### src/rtl/display_scroller_pkg.sv
// Shared digit codes, mode encodings and sizing helpers for the scrolling display.
package display_pkg;

    localparam int DIGIT_W = 5;

    localparam logic [DIGIT_W-1:0] DIGIT_BLANK = 5'b11111;
    localparam logic [DIGIT_W-1:0] DIGIT_MINUS = 5'b10001;

    // 2'b11 is not a distinct mode; the scroller treats it exactly like hold.
    typedef enum logic [1:0] {
        MODE_AUTO     = 2'b00,
        MODE_HOLD     = 2'b01,
        MODE_MANUAL   = 2'b10,
        MODE_HOLD_ALT = 2'b11
    } mode_e;

    // Width of the position register; a single-position window still gets one bit.
    function automatic int pos_width(input int npos);
        return (npos <= 1) ? 1 : $clog2(npos);
    endfunction

endpackage

### src/rtl/display_scroller_prescaler.sv
// Auto-scroll prescaler: counts 0..TICK_DIV-1 while enabled, holds otherwise.
module scroll_prescaler
    import display_pkg::*;
#(
    parameter int TICK_DIV = 25_000_000
) (
    input  logic clk,
    input  logic rst_n,
    input  logic enable,
    input  logic clear,
    output logic tick
);

    localparam int            CW      = $clog2(TICK_DIV);
    localparam logic [CW-1:0] CNT_MAX = CW'(TICK_DIV - 1);

    logic [CW-1:0] cnt_q;
    logic [CW-1:0] cnt_d;

    // Next count: clear wins, otherwise count while enabled and roll over at the terminal value.
    always_comb begin
        cnt_d = cnt_q;
        tick  = enable && (cnt_q == CNT_MAX);
        if (clear) begin
            cnt_d = '0;
        end else if (enable) begin
            if (cnt_q == CNT_MAX) begin
                cnt_d = '0;
            end else begin
                cnt_d = cnt_q + 1'b1;
            end
        end
    end

    // Count register.
    always_ff @(posedge clk or negedge rst_n) begin
        if (!rst_n) begin
            cnt_q <= '0;
        end else begin
            cnt_q <= cnt_d;
        end
    end

endmodule

### src/rtl/display_scroller.sv
// Scrolling hex display driver: shadows a signed value and slides a DIGITS-wide
// window over the stream {blanks, sign, nibbles}, with auto/hold/manual stepping.
module display_scroller
    import display_pkg::*;
#(
    parameter int DATA_W   = 32,
    parameter int DIGITS   = 4,
    parameter int TICK_DIV = 25_000_000,
    parameter int NIB      = DATA_W / 4,
    parameter int NPOS     = NIB,
    parameter int POS_W    = pos_width(NPOS)
) (
    input  logic                      clk,
    input  logic                      rst_n,
    input  logic [DATA_W-1:0]         data_in,
    input  logic                      is_negative,
    input  logic                      load,
    input  logic [1:0]                mode,
    input  logic                      step,
    output logic [DIGIT_W*DIGITS-1:0] digits_out,
    output logic                      dp_out,
    output logic [POS_W-1:0]          pos_out,
    output logic                      wrap
);

    localparam int               L        = DIGITS - 1 + NIB;
    localparam logic [POS_W-1:0] POS_LAST = POS_W'(NPOS - 1);

    logic [POS_W-1:0]  pos_q,  pos_d;
    logic [DATA_W-1:0] val_q,  val_d;
    logic              neg_q,  neg_d;
    logic              wrap_q, wrap_d;

    logic tick;
    logic advance;
    logic auto_en;

    logic [DIGIT_W-1:0] stream [L];

    assign auto_en = (mode == MODE_AUTO);

    scroll_prescaler #(
        .TICK_DIV (TICK_DIV)
    ) u_prescaler (
        .clk    (clk),
        .rst_n  (rst_n),
        .enable (auto_en),
        .clear  (load),
        .tick   (tick)
    );

    // Next state: load beats any advance and suppresses the wrap pulse.
    always_comb begin
        pos_d   = pos_q;
        val_d   = val_q;
        neg_d   = neg_q;
        wrap_d  = 1'b0;
        advance = (auto_en && tick) || ((mode == MODE_MANUAL) && step);
        if (load) begin
            val_d = data_in;
            neg_d = is_negative;
            pos_d = '0;
        end else if (advance) begin
            if (pos_q == POS_LAST) begin
                pos_d  = '0;
                wrap_d = 1'b1;
            end else begin
                pos_d = pos_q + 1'b1;
            end
        end
    end

    // State registers.
    always_ff @(posedge clk or negedge rst_n) begin
        if (!rst_n) begin
            pos_q  <= '0;
            val_q  <= '0;
            neg_q  <= 1'b0;
            wrap_q <= 1'b0;
        end else begin
            pos_q  <= pos_d;
            val_q  <= val_d;
            neg_q  <= neg_d;
            wrap_q <= wrap_d;
        end
    end

    // Build the digit stream from the shadow: leading blanks, sign slot, then nibbles MSB first.
    always_comb begin
        for (int i = 0; i < L; i++) begin
            stream[i] = DIGIT_BLANK;
        end
        stream[DIGITS-2] = neg_q ? DIGIT_MINUS : DIGIT_BLANK;
        for (int j = 0; j < NIB; j++) begin
            stream[DIGITS-1+j] = {1'b0, val_q[4*(NIB-1-j) +: 4]};
        end
    end

    // Window select: stream[pos+k] drives digit k counted from the left (MSB side).
    always_comb begin
        digits_out = '0;
        for (int k = 0; k < DIGITS; k++) begin
            digits_out[(DIGITS-1-k)*DIGIT_W +: DIGIT_W] = DIGIT_BLANK;
            for (int i = 0; i < L; i++) begin
                if (i == int'(pos_q) + k) begin
                    digits_out[(DIGITS-1-k)*DIGIT_W +: DIGIT_W] = stream[i];
                end
            end
        end
    end

    assign dp_out  = (pos_q == POS_LAST);
    assign pos_out = pos_q;
    assign wrap    = wrap_q;

endmodule

### config.mk
export PLATFORM = ihp-sg13g2
export DESIGN_NAME = display_scroller
export DESIGN_NICKNAME = d
export VERILOG_FILES = /design/src/rtl/display_scroller_pkg.sv /design/src/rtl/display_scroller_prescaler.sv /design/src/rtl/display_scroller.sv
export SDC_FILE = /design/constraint.sdc
export NUM_CORES = 1
export LEC_CHECK = 0
export BUFFER_PORTS_ARGS = -buffer_cell sg13g2_buf_2
export CORE_MARGIN = 20
export CORE_UTILIZATION = 55
export CTS_BUF_LIST = sg13g2_buf_4
export CTS_CLUSTER_SIZE = 5
export DETAILED_ROUTE_END_ITERATION = 7
export PLACE_DENSITY = 0.79
export SYNTH_ARGS = -nofsm -noshare
export SYNTH_HDL_FRONTEND = slang
export SYNTH_SLANG_ARGS = --single-unit
export TNS_END_PERCENT = 5
### constraint.sdc
create_clock -name clk -period 2.4 [get_ports clk]
set_input_delay 0.24 -clock clk [delete_from_list [all_inputs] [get_ports clk]]
set_output_delay 0.24 -clock clk [all_outputs]
set_load 0.02 [all_outputs]
==> results of run 1 <==
==> final cells by class <==
cell class,instances,area [um2],share of cell area [%]
clock buffer,17,246.8,3.139
tie,1,7.258,0.09231
clock inverter,2,10.89,0.1385
inverter,11,59.88,0.7616
sequential,62,3037,38.63
timing repair buffer,107,889.1,11.31
multi-input combinational,291,3611,45.93
==> cell families (layout without fill, tap and decap cells) <==
kind of cell / Yosys count / count (layout) / synth area share [%]
AO/OA/AOI/OAI: 52 / 52 / 7.383
XOR/XNOR: 12 / 12 / 2.470
buffers and inverters: 45 / 137 / 5.610
flip-flops: 62 / 62 / 43.08
multiplexers: 66 / 66 / 20.10
other: 1 / 1 / 0.1029
AND/OR/NAND/NOR: 161 / 161 / 21.26
==> per-stage QoR <==
| step | worst slack, ns | hold WS (ns) | cell area (um2) |
|---|---|---|---|
| after global routing | 0.5667 | 0.1151 | 7862 |
| after CTS | 0.7012 | 0.1250 | 7862 |
| after global placement | 0.9477 | 0.3101 | 7604 |
| after detailed placement | 0.8105 | 0.3127 | 7604 |
| after floorplan | 1.073 | 0.2858 | 7051 |
| final | 0.7231 | 0.1398 | 7862 |
==> where the power goes <==
group,total (W),internal (W),switching (W)
Sequential,0.00149,0.00146,0.0000337
Clock,0.000503,0.000259,0.000243
Combinational,0.000627,0.000312,0.000315
==> critical path, stage by stage, from the launching register on <==
cell and delay (ns):
dfrbpq_1 0.20, buf_1 0.17, buf_1 0.22, mux2_1 0.22
or2_1 0.11, o21ai_1 0.04, a22oi_1 0.08, buf_2 0.12
==> cell usage after synthesis, types with 7 or more instances <==
master,number
dfrbpq_1,62
mux2_1,55
nand2_1,35
nor2_1,30
buf_1,24
o21ai_1,23
nand3_1,19
a21oi_1,15
nand4_1,14
inv_1,11
mux4_1,11
nand2b_1,9
or2_1,9
nor2b_1,8
nor3_1,8
xor2_1,8
or4_1,7
==> path summary, 6_finish.rpt <==
kind | from | to | slack [ns]
setup / recovery | pos_out[1]$_DFFE_PN0P_ | digits_out[16] | 0.72
hold / removal | data_in[15] | val_q[15]$_DFFE_PN0P_ | 0.14
setup reg to reg | u_prescaler.cnt_q[2]$_DFFE_PN0P_ | u_prescaler.cnt_q[20]$_DFFE_PN0P_ | 0.80
hold reg to reg | u_prescaler.cnt_q[24]$_DFFE_PN0P_ | u_prescaler.cnt_q[24]$_DFFE_PN0P_ | 0.32
max in group asynchronous | rst_n | val_q[26]$_DFFE_PN0P_ | 1.55
min in group asynchronous | rst_n | u_prescaler.cnt_q[19]$_DFFE_PN0P_ | 0.15
==> flip-flops by register name, indices dropped and copies added, names as in the netlist <==
name / count
wrap: 1
neg_q: 1
val_q: 32
u_prescaler.cnt_q: 25
pos_out: 3
==> metal layers <==
layer	global-route usage [%]	vias up
Metal1	-	1673
Metal2	21.57	1477
Metal3	11.35	118
Metal5	0	-
Metal4	0.09709	0
==> run metrics, run 1 <==
Tap Count=0; IO Pins=64; relative slew slack=84.06%; layout overhead on the synthesized area=11.50%; clock tree sinks=62; status=finished, violations left; Critical Path Source Type=flop; fin crit period=1.677 ns; cts bufs inserted=17; Worst-Skew Late Latency=0.28 ns; mapped cell area=7051 um2; initial core utilization=57.02%; Hold Path Depth=3; post-synthesis register bit count=62; Fillers=619; data required time of the worst path=2.16 ns; crit path DAT=1.44 ns; Peak VDD IR=4.739 mV; Max Cap Viol=0; syn nets=438; Max Used Layer=Metal4; TNS Setup=0 ns; RSZ-0062 raised after global routing=false; initial antenna violation count=0; 1st-pass router iterations=4; Setup-failing EPs final=0; R2R depth=6; wirelength, routed=13.26 mm; Metal3 wire len=5.527 mm; largest area contributor in the netlist=dfrbpq_1; Clock Path Buffers=2; GRT Util Overall=7.938%; failing checks=fanout limit; pin slew with the least headroom to its limit=0.3997 ns; max-fanout violation count=1; Resize count post-CTS=0; sequential area share after synthesis=43.08%; CTS tree=done; DR WL Metal4=681 um; Final period util=69.87%; Max Fclk=596.4 MHz; Non-Filler Instances=491; cell row count=29; Power Density=333.5 nW/um2; number of levels in the clock H-tree=4; Core Area=12370 um2; share of post-route cells with drive strength above 1=16.90%; synthesized area per cell=17.67 um2; GRT overflow=0; DR DRC count=0; Metal2 WL=7.048 mm; GPL Wtd Cong=0.5128; first-pass GRT wire length=21.52 mm; antenna viol nets, final=0; Final Util=63.58%; IO Port Bufs=62; Lkg Pwr=325.2 nW; Die Area=23480 um2; cell count after synthesis=399; Main synth FF type=dfrbpq_1; count of final hold-check violations=0; Setup crit end kind=output port; Die Span Y=153.2 um; Setup Buffers After CTS=0; # hold bufs at CTS=0; distinct cell type count after synthesis=33; synth top area cells=dfrbpq_1 43%, mux2_1 14%, mux4_1 5.9%, nand2_1 3.6%, nor2_1 3.1%; Setup Skew=0.004453 ns; # diodes=0; Clk Tree Root Cell=buf_4; Cells after DPL=472; Iter 0 DRT Violations=164; CP max FO=8; Crit Path Class=flop to output port; largest net degree at the start of global routing=17; HPWL Detailed=10.32 mm; routed len/inst=27.00 um; total power draw=0.002622 W; vias per cell=6.656; vias in the first global route=3331; CTS clk-pin slew, worst paths=0.04 ns; NumNets Final=530; Yosys warnings=1; HP Class=primary input to flop; die span in x=153.2 um; most frequent cells in the layout=62 x buf_2, 62 x dfrbpq_1, 55 x mux2_1; Yosys top cell area share=43.08%; via count=3268; max-slew violations=0
No activity file was read; power rests on OpenSTA's default activity.
==> inputs of run 2 (changes only) <==
==> constraint.sdc (replaced) <==
create_clock -name clk -period 1.7 [get_ports clk]
set_input_delay 0.17 -clock clk [delete_from_list [all_inputs] [get_ports clk]]
set_output_delay 0.17 -clock clk [all_outputs]
set_load 0.02 [all_outputs]
==> run metrics, run 2 (same netlist as run 1, synthesis figures left out) <==
status=finished, violations left (unchanged); failing checks=fanout limit (unchanged); HPWL Detailed=10.67 mm (was 10.32 mm); Fillers=617 (was 619); max-slew violations=0 (unchanged); cts bufs inserted=17 (unchanged); Max Fclk=639.4 MHz; RSZ-0062 raised after global routing=false (unchanged); most frequent cells in the layout=67 x buf_2, 62 x dfrbpq_1, 55 x mux2_1 (was 62 x buf_2, 62 x dfrbpq_1, 55 x mux2_1); Max Cap Viol=0 (unchanged); # diodes=0 (unchanged); area of the multi-input gates=3611 um2 (unchanged); Setup-failing EPs final=0 (unchanged); Worst-Skew Late Latency=0.27 ns (was 0.28 ns); Die Span Y=153.2 um (unchanged); vias in the first global route=3265 (was 3331); GPL Wtd Cong=0.5130 (was 0.5128); Tap Count=0 (unchanged); IO Port Bufs=62 (unchanged); Peak VDD IR=5.929 mV (was 4.739 mV); count of final hold-check violations=0 (unchanged); crit path DAT=1.39 ns (was 1.44 ns); relative slew slack=85.27% (was 84.06%); Clock Path Buffers=2 (unchanged); die span in x=153.2 um (unchanged); max reg flops=32 (unchanged); CTS tree=done (unchanged); CP max FO=8 (unchanged); data required time of the worst path=1.53 ns (was 2.16 ns); fin crit period=1.564 ns; Die Area=23480 um2 (unchanged); # hold bufs at CTS=0 (unchanged); Clk Tree Root Cell=buf_4 (unchanged); Power Density=469.0 nW/um2 (was 333.5 nW/um2); Lkg Pwr=320.6 nW (was 325.2 nW); Critical Path Source Type=flop (unchanged); WHS=0.07501 ns (was 0.1398 ns); Crit Path Class=flop to output port (unchanged); via count=3313 (was 3268); cell row count=29 (unchanged); initial antenna violation count=0 (unchanged); DR DRC count=0 (unchanged); share of post-route cells with drive strength above 1=17.87% (was 16.90%); Final period util=92.00%; pin slew with the least headroom to its limit=0.3692 ns (was 0.3997 ns); vias per cell=6.653 (was 6.656); first-pass GRT wire length=21.18 mm (was 21.52 mm); initial core utilization=57.02% (unchanged); antenna viol nets, final=0 (unchanged); NumNets Final=537 (was 530); max-fanout violation count=1 (unchanged); TNS Setup=0 ns (unchanged); GRT overflow=0 (unchanged); Setup Skew=0.003952 ns (was 0.004453 ns); Core Area=12370 um2 (unchanged); Final Util=64.12% (was 63.58%); clock tree sinks=62 (unchanged); CTS clk-pin slew, worst paths=0.04 ns (about the same); leading cell type in the layout, fill and taps excluded=buf_2; Biggest register=val_q (unchanged); Sequential Area=3037 um2 (unchanged); routed len/inst=26.86 um (was 27.00 um); HP Class=primary input to flop (unchanged); largest net degree at the start of global routing=17 (unchanged); number of levels in the clock H-tree=4 (unchanged); layout overhead on the synthesized area=12.46% (was 11.50%); GRT Util Overall=7.871% (was 7.938%); Setup crit end kind=output port (unchanged); wirelength, routed=13.38 mm (was 13.26 mm); 1st-pass router iterations=5 (was 4); Iter 0 DRT Violations=192 (was 164); IO Pins=64 (unchanged)
run 2: cell count changes in the layout (fill, tap and decap cells not counted), sizes merged:
cell | previous run | this run
buf | 124 | 131
run 2: cell type report:
| cell class | instances | share of cell area, % |
|---|---|---|
| Multi-Input combinational cell | 291 | 45.54 |
| Sequential cell | 62 | 38.31 |
| Timing Repair Buffer | 114 | 12.06 |
| Clock buffer | 17 | 3.112 |
| Inverter | 11 | 0.7551 |
| Clock inverter | 2 | 0.1373 |
| Tie cell | 1 | 0.09153 |
run 2: layer usage:
metal / up-vias / wire, um / GRT usage (%)
Metal5: - / 0 / 0
Metal1: 1681 / - / -
Metal4: 0 / 657 / 0.1553
Metal2: 1515 / 7037 / 20.85
Metal3: 117 / 5683 / 11.61
run 2: worst max-delay path, stage by stage (launching register included):
cell and delay (ns):
dfrbpq_1 0.26, buf_1 0.17, buf_1 0.16, mux2_1 0.20
o21ai_1 0.11, a22oi_1 0.10, buf_2 0.12
run 2: timing repair:
| item | in CTS | in global routing |
|---|---|---|
| resized for setup | 0 | 1 |
| setup endpoints to repair | 0 | 1 |
| setup buffers | 0 | 0 |
run 2: worst paths after layout:
check / from / end / slack [ns] / cells after the start
setup / recovery: pos_out[1]$_DFFE_PN0P_ / digits_out[17] / 0.14 / 6
hold / removal: data_in[15] / val_q[15]$_DFFE_PN0P_ / 0.08 / 3
setup reg to reg: u_prescaler.cnt_q[3]$_DFFE_PN0P_ / u_prescaler.cnt_q[12]$_DFFE_PN0P_ / 0.20 / 6
hold reg to reg: u_prescaler.cnt_q[24]$_DFFE_PN0P_ / u_prescaler.cnt_q[24]$_DFFE_PN0P_ / 0.32 / 2
max in group asynchronous: rst_n / val_q[11]$_DFFE_PN0P_ / 1.06 / 3
min in group asynchronous: rst_n / u_prescaler.cnt_q[5]$_DFFE_PN0P_ / 0.14 / 1
run 2: where the power goes:
| group | total [W] | switching (W) | internal (W) |
|---|---|---|---|
| logic | 0.000895 | 0.000443 | 0.000452 |
| clock network | 0.000711 | 0.000344 | 0.000366 |
| registers | 0.00211 | 0.0000542 | 0.00206 |
| total | 0.00372 | 0.000842 | 0.00288 |
run 2: per-stage QoR:
step | total power, W | setup slack, ns | instance area (um2) | std cells
after floorplan | 0.002734 | 0.4113 | 7051 | 399
after global placement | 0.003001 | 0.3066 | 7669 | 479
after detailed placement | 0.003029 | 0.2416 | 7669 | 479
after CTS | 0.003743 | 0.08009 | 7927 | 498
after global routing | 0.003869 | 0.007199 | 7929 | 498
final | 0.003719 | 0.1360 | 7929 | 498
==> inputs of run 3 (changes only) <==
==> constraint.sdc (replaced) <==
create_clock -name clk -period 1.7 [get_ports clk]
set_input_delay 0.085 -clock clk [delete_from_list [all_inputs] [get_ports clk]]
set_output_delay 0.085 -clock clk [all_outputs]
set_load 0.02 [all_outputs]
==> run metrics, run 3 (same netlist as run 1, synthesis figures left out) <==
status=finished, violations left (unchanged); failing checks=fanout limit (unchanged); count of final hold-check violations=0 (unchanged); DR DRC count=0 (unchanged); antenna viol nets, final=0 (unchanged); GRT Util Overall=8.056% (was 7.871%); worst reg2reg setup slack=0.20 ns (about the same); CP max FO=7 (was 8); Setup Skew=0.01108 ns (was 0.003952 ns); pin slew with the least headroom to its limit=0.3777 ns (was 0.3692 ns); max-slew violations=0 (unchanged); Die Area=23480 um2 (unchanged); hold endpoint=val_q[24]$_DFFE_PN0P_ (was val_q[15]$_DFFE_PN0P_); max reg flops=32 (unchanged); most frequent cells in the layout=62 x buf_2, 62 x dfrbpq_1, 55 x mux2_1 (was 67 x buf_2, 62 x dfrbpq_1, 55 x mux2_1); Hold Path Depth=2 (was 3); Worst-Skew Late Latency=0.28 ns (was 0.27 ns); vias per cell=6.373 (was 6.653); layout overhead on the synthesized area=19.87% (was 12.46%); Power Density=447.2 nW/um2 (was 469.0 nW/um2); wirelength, routed=13.75 mm (was 13.38 mm); cts bufs inserted=17 (unchanged); Max Cap Viol=0 (unchanged); Max Fclk=667.8 MHz (was 639.4 MHz); Die Span Y=153.2 um (unchanged); data required time of the worst path=1.83 ns (was 1.53 ns); vias in the first global route=3442 (was 3265); Setup crit end kind=flop (was output port); number of levels in the clock H-tree=4 (unchanged); Final period util=88.08% (was 92.00%); area of the multi-input gates=3611 um2 (unchanged); TNS Setup=0 ns (unchanged); cell row count=29 (unchanged); Critical Path Source Type=flop (unchanged); first-pass GRT wire length=21.95 mm (was 21.18 mm); GRT overflow=0 (unchanged); clock tree sinks=62 (unchanged); HP Class=primary input to flop (unchanged); NumNets Final=570 (was 537); initial core utilization=57.02% (unchanged); max-fanout violation count=1 (unchanged); routed len/inst=25.89 um (was 26.86 um); R2R depth=6 (unchanged); Sequential Area=3037 um2 (unchanged); HP Start=data_in[24] (was data_in[15]); crit path DAT=1.63 ns (was 1.39 ns); Reg-to-Reg Start=u_prescaler.cnt_q[2]$_DFFE_PN0P_ (was u_prescaler.cnt_q[3]$_DFFE_PN0P_); die span in x=153.2 um (unchanged); CTS clk-pin slew, worst paths=0.04 ns (about the same); 1st-pass router iterations=4 (was 5); RSZ-0062 raised after global routing=false (unchanged); relative slew slack=84.93% (was 85.27%); r2r endpoint=u_prescaler.cnt_q[12]$_DFFE_PN0P_ (unchanged); via count=3384 (was 3313); Core Area=12370 um2 (unchanged); HPWL Detailed=10.27 mm (was 10.67 mm); total power draw=0.003779 W (was 0.003719 W); GPL Wtd Cong=0.5119 (was 0.5130); Setup-failing EPs final=0 (unchanged); Clock Path Buffers=2 (unchanged); share of post-route cells with drive strength above 1=15.63% (was 17.87%); largest net degree at the start of global routing=17 (unchanged); initial antenna violation count=0 (unchanged); Clk Tree Root Cell=buf_4 (unchanged); Fillers=547 (was 617); IO Port Bufs=62 (unchanged); IO Pins=64 (unchanged); Lkg Pwr=307.5 nW (was 320.6 nW); fin crit period=1.497 ns (was 1.564 ns); Peak VDD IR=8.372 mV (was 5.929 mV); CTS tree=done (unchanged); # diodes=0 (unchanged); Biggest register=val_q (unchanged); Tap Count=0 (unchanged); Crit Path Class=flop to flop (was flop to output port); Iter 0 DRT Violations=184 (was 192)
[run 3: cell types whose count changed in the layout (fill, tap and decap cells not counted), sizes merged]
cell / previous run / this run
dlygate4sd3: 0 / 33
[run 3: worst max path at each step]
stage                                                 start                                 to  slack [ns]  cells after the start
after floorplan           u_prescaler.cnt_q[13]$_DFFE_PN0P_  u_prescaler.cnt_q[20]$_DFFE_PN0P_        0.41                      8
after global placement     u_prescaler.cnt_q[3]$_DFFE_PN0P_  u_prescaler.cnt_q[12]$_DFFE_PN0P_        0.31                      6
after detailed placement   u_prescaler.cnt_q[2]$_DFFE_PN0P_  u_prescaler.cnt_q[12]$_DFFE_PN0P_        0.24                      6
after CTS                            pos_out[1]$_DFFE_PN0P_                     digits_out[17]        0.19                      6
after global routing                 pos_out[1]$_DFFE_PN0P_                     digits_out[17]        0.08                      6
final                      u_prescaler.cnt_q[2]$_DFFE_PN0P_  u_prescaler.cnt_q[12]$_DFFE_PN0P_        0.20                      6
[run 3: routing by layer]
layer   up-vias  GRT usage, %  share of wire, %  wire length, um
Metal4        2       0.07767               3.6              489
Metal3       88         12.34                42             5746
Metal2     1545         20.83                54             7485
Metal5        -             0              0.17               23
Metal1     1749             -                 -                -
[run 3: layout make-up]
type | instances | share of cell area (%)
Sequential cell | 62 | 35.94
Timing Repair Buffer | 147 | 17.50
Tie cell | 1 | 0.08587
Inverter | 11 | 0.7085
Multi-Input combinational cell | 291 | 42.72
Clock inverter | 2 | 0.1288
Clock buffer | 17 | 2.920
[run 3: through the flow]
step                      hold WS, ns  worst slack (ns)  utilization, %  instances  instance area [um2]
after CTS                   0.0006361            0.1888           67.69        526                 8370
after detailed placement       0.2579            0.2358           61.91        479                 7655
final                         0.01335            0.2026           68.35        531                 8451
after global placement         0.2728            0.3135           61.91        479                 7655
after floorplan                0.1820            0.4113               -        399                 7051
after global routing        0.0009852           0.07891           68.35        531                 8451
[run 3: power breakdown]
group          internal, W  switching (W)  total, W
registers          0.00206      0.0000503   0.00211
clock network     0.000366       0.000347  0.000713
logic             0.000489       0.000469  0.000957
total              0.00291       0.000866   0.00378
[run 3: worst max-delay path: stages, from the launching register on]
cell      delay, ns
dfrbpq_1       0.23
nand4_1        0.19
nor4_2         0.33
buf_1          0.19
and2_1         0.16
nand3_1        0.10
a221oi_1       0.15
[run 3: what timing repair did]
item / 4_1_cts / 5_1_grt
setup buffers: 0 / 0
hold endpoints to repair: 29 / 5
gates resized for setup: 0 / 0
hold buffers: 28 / 5
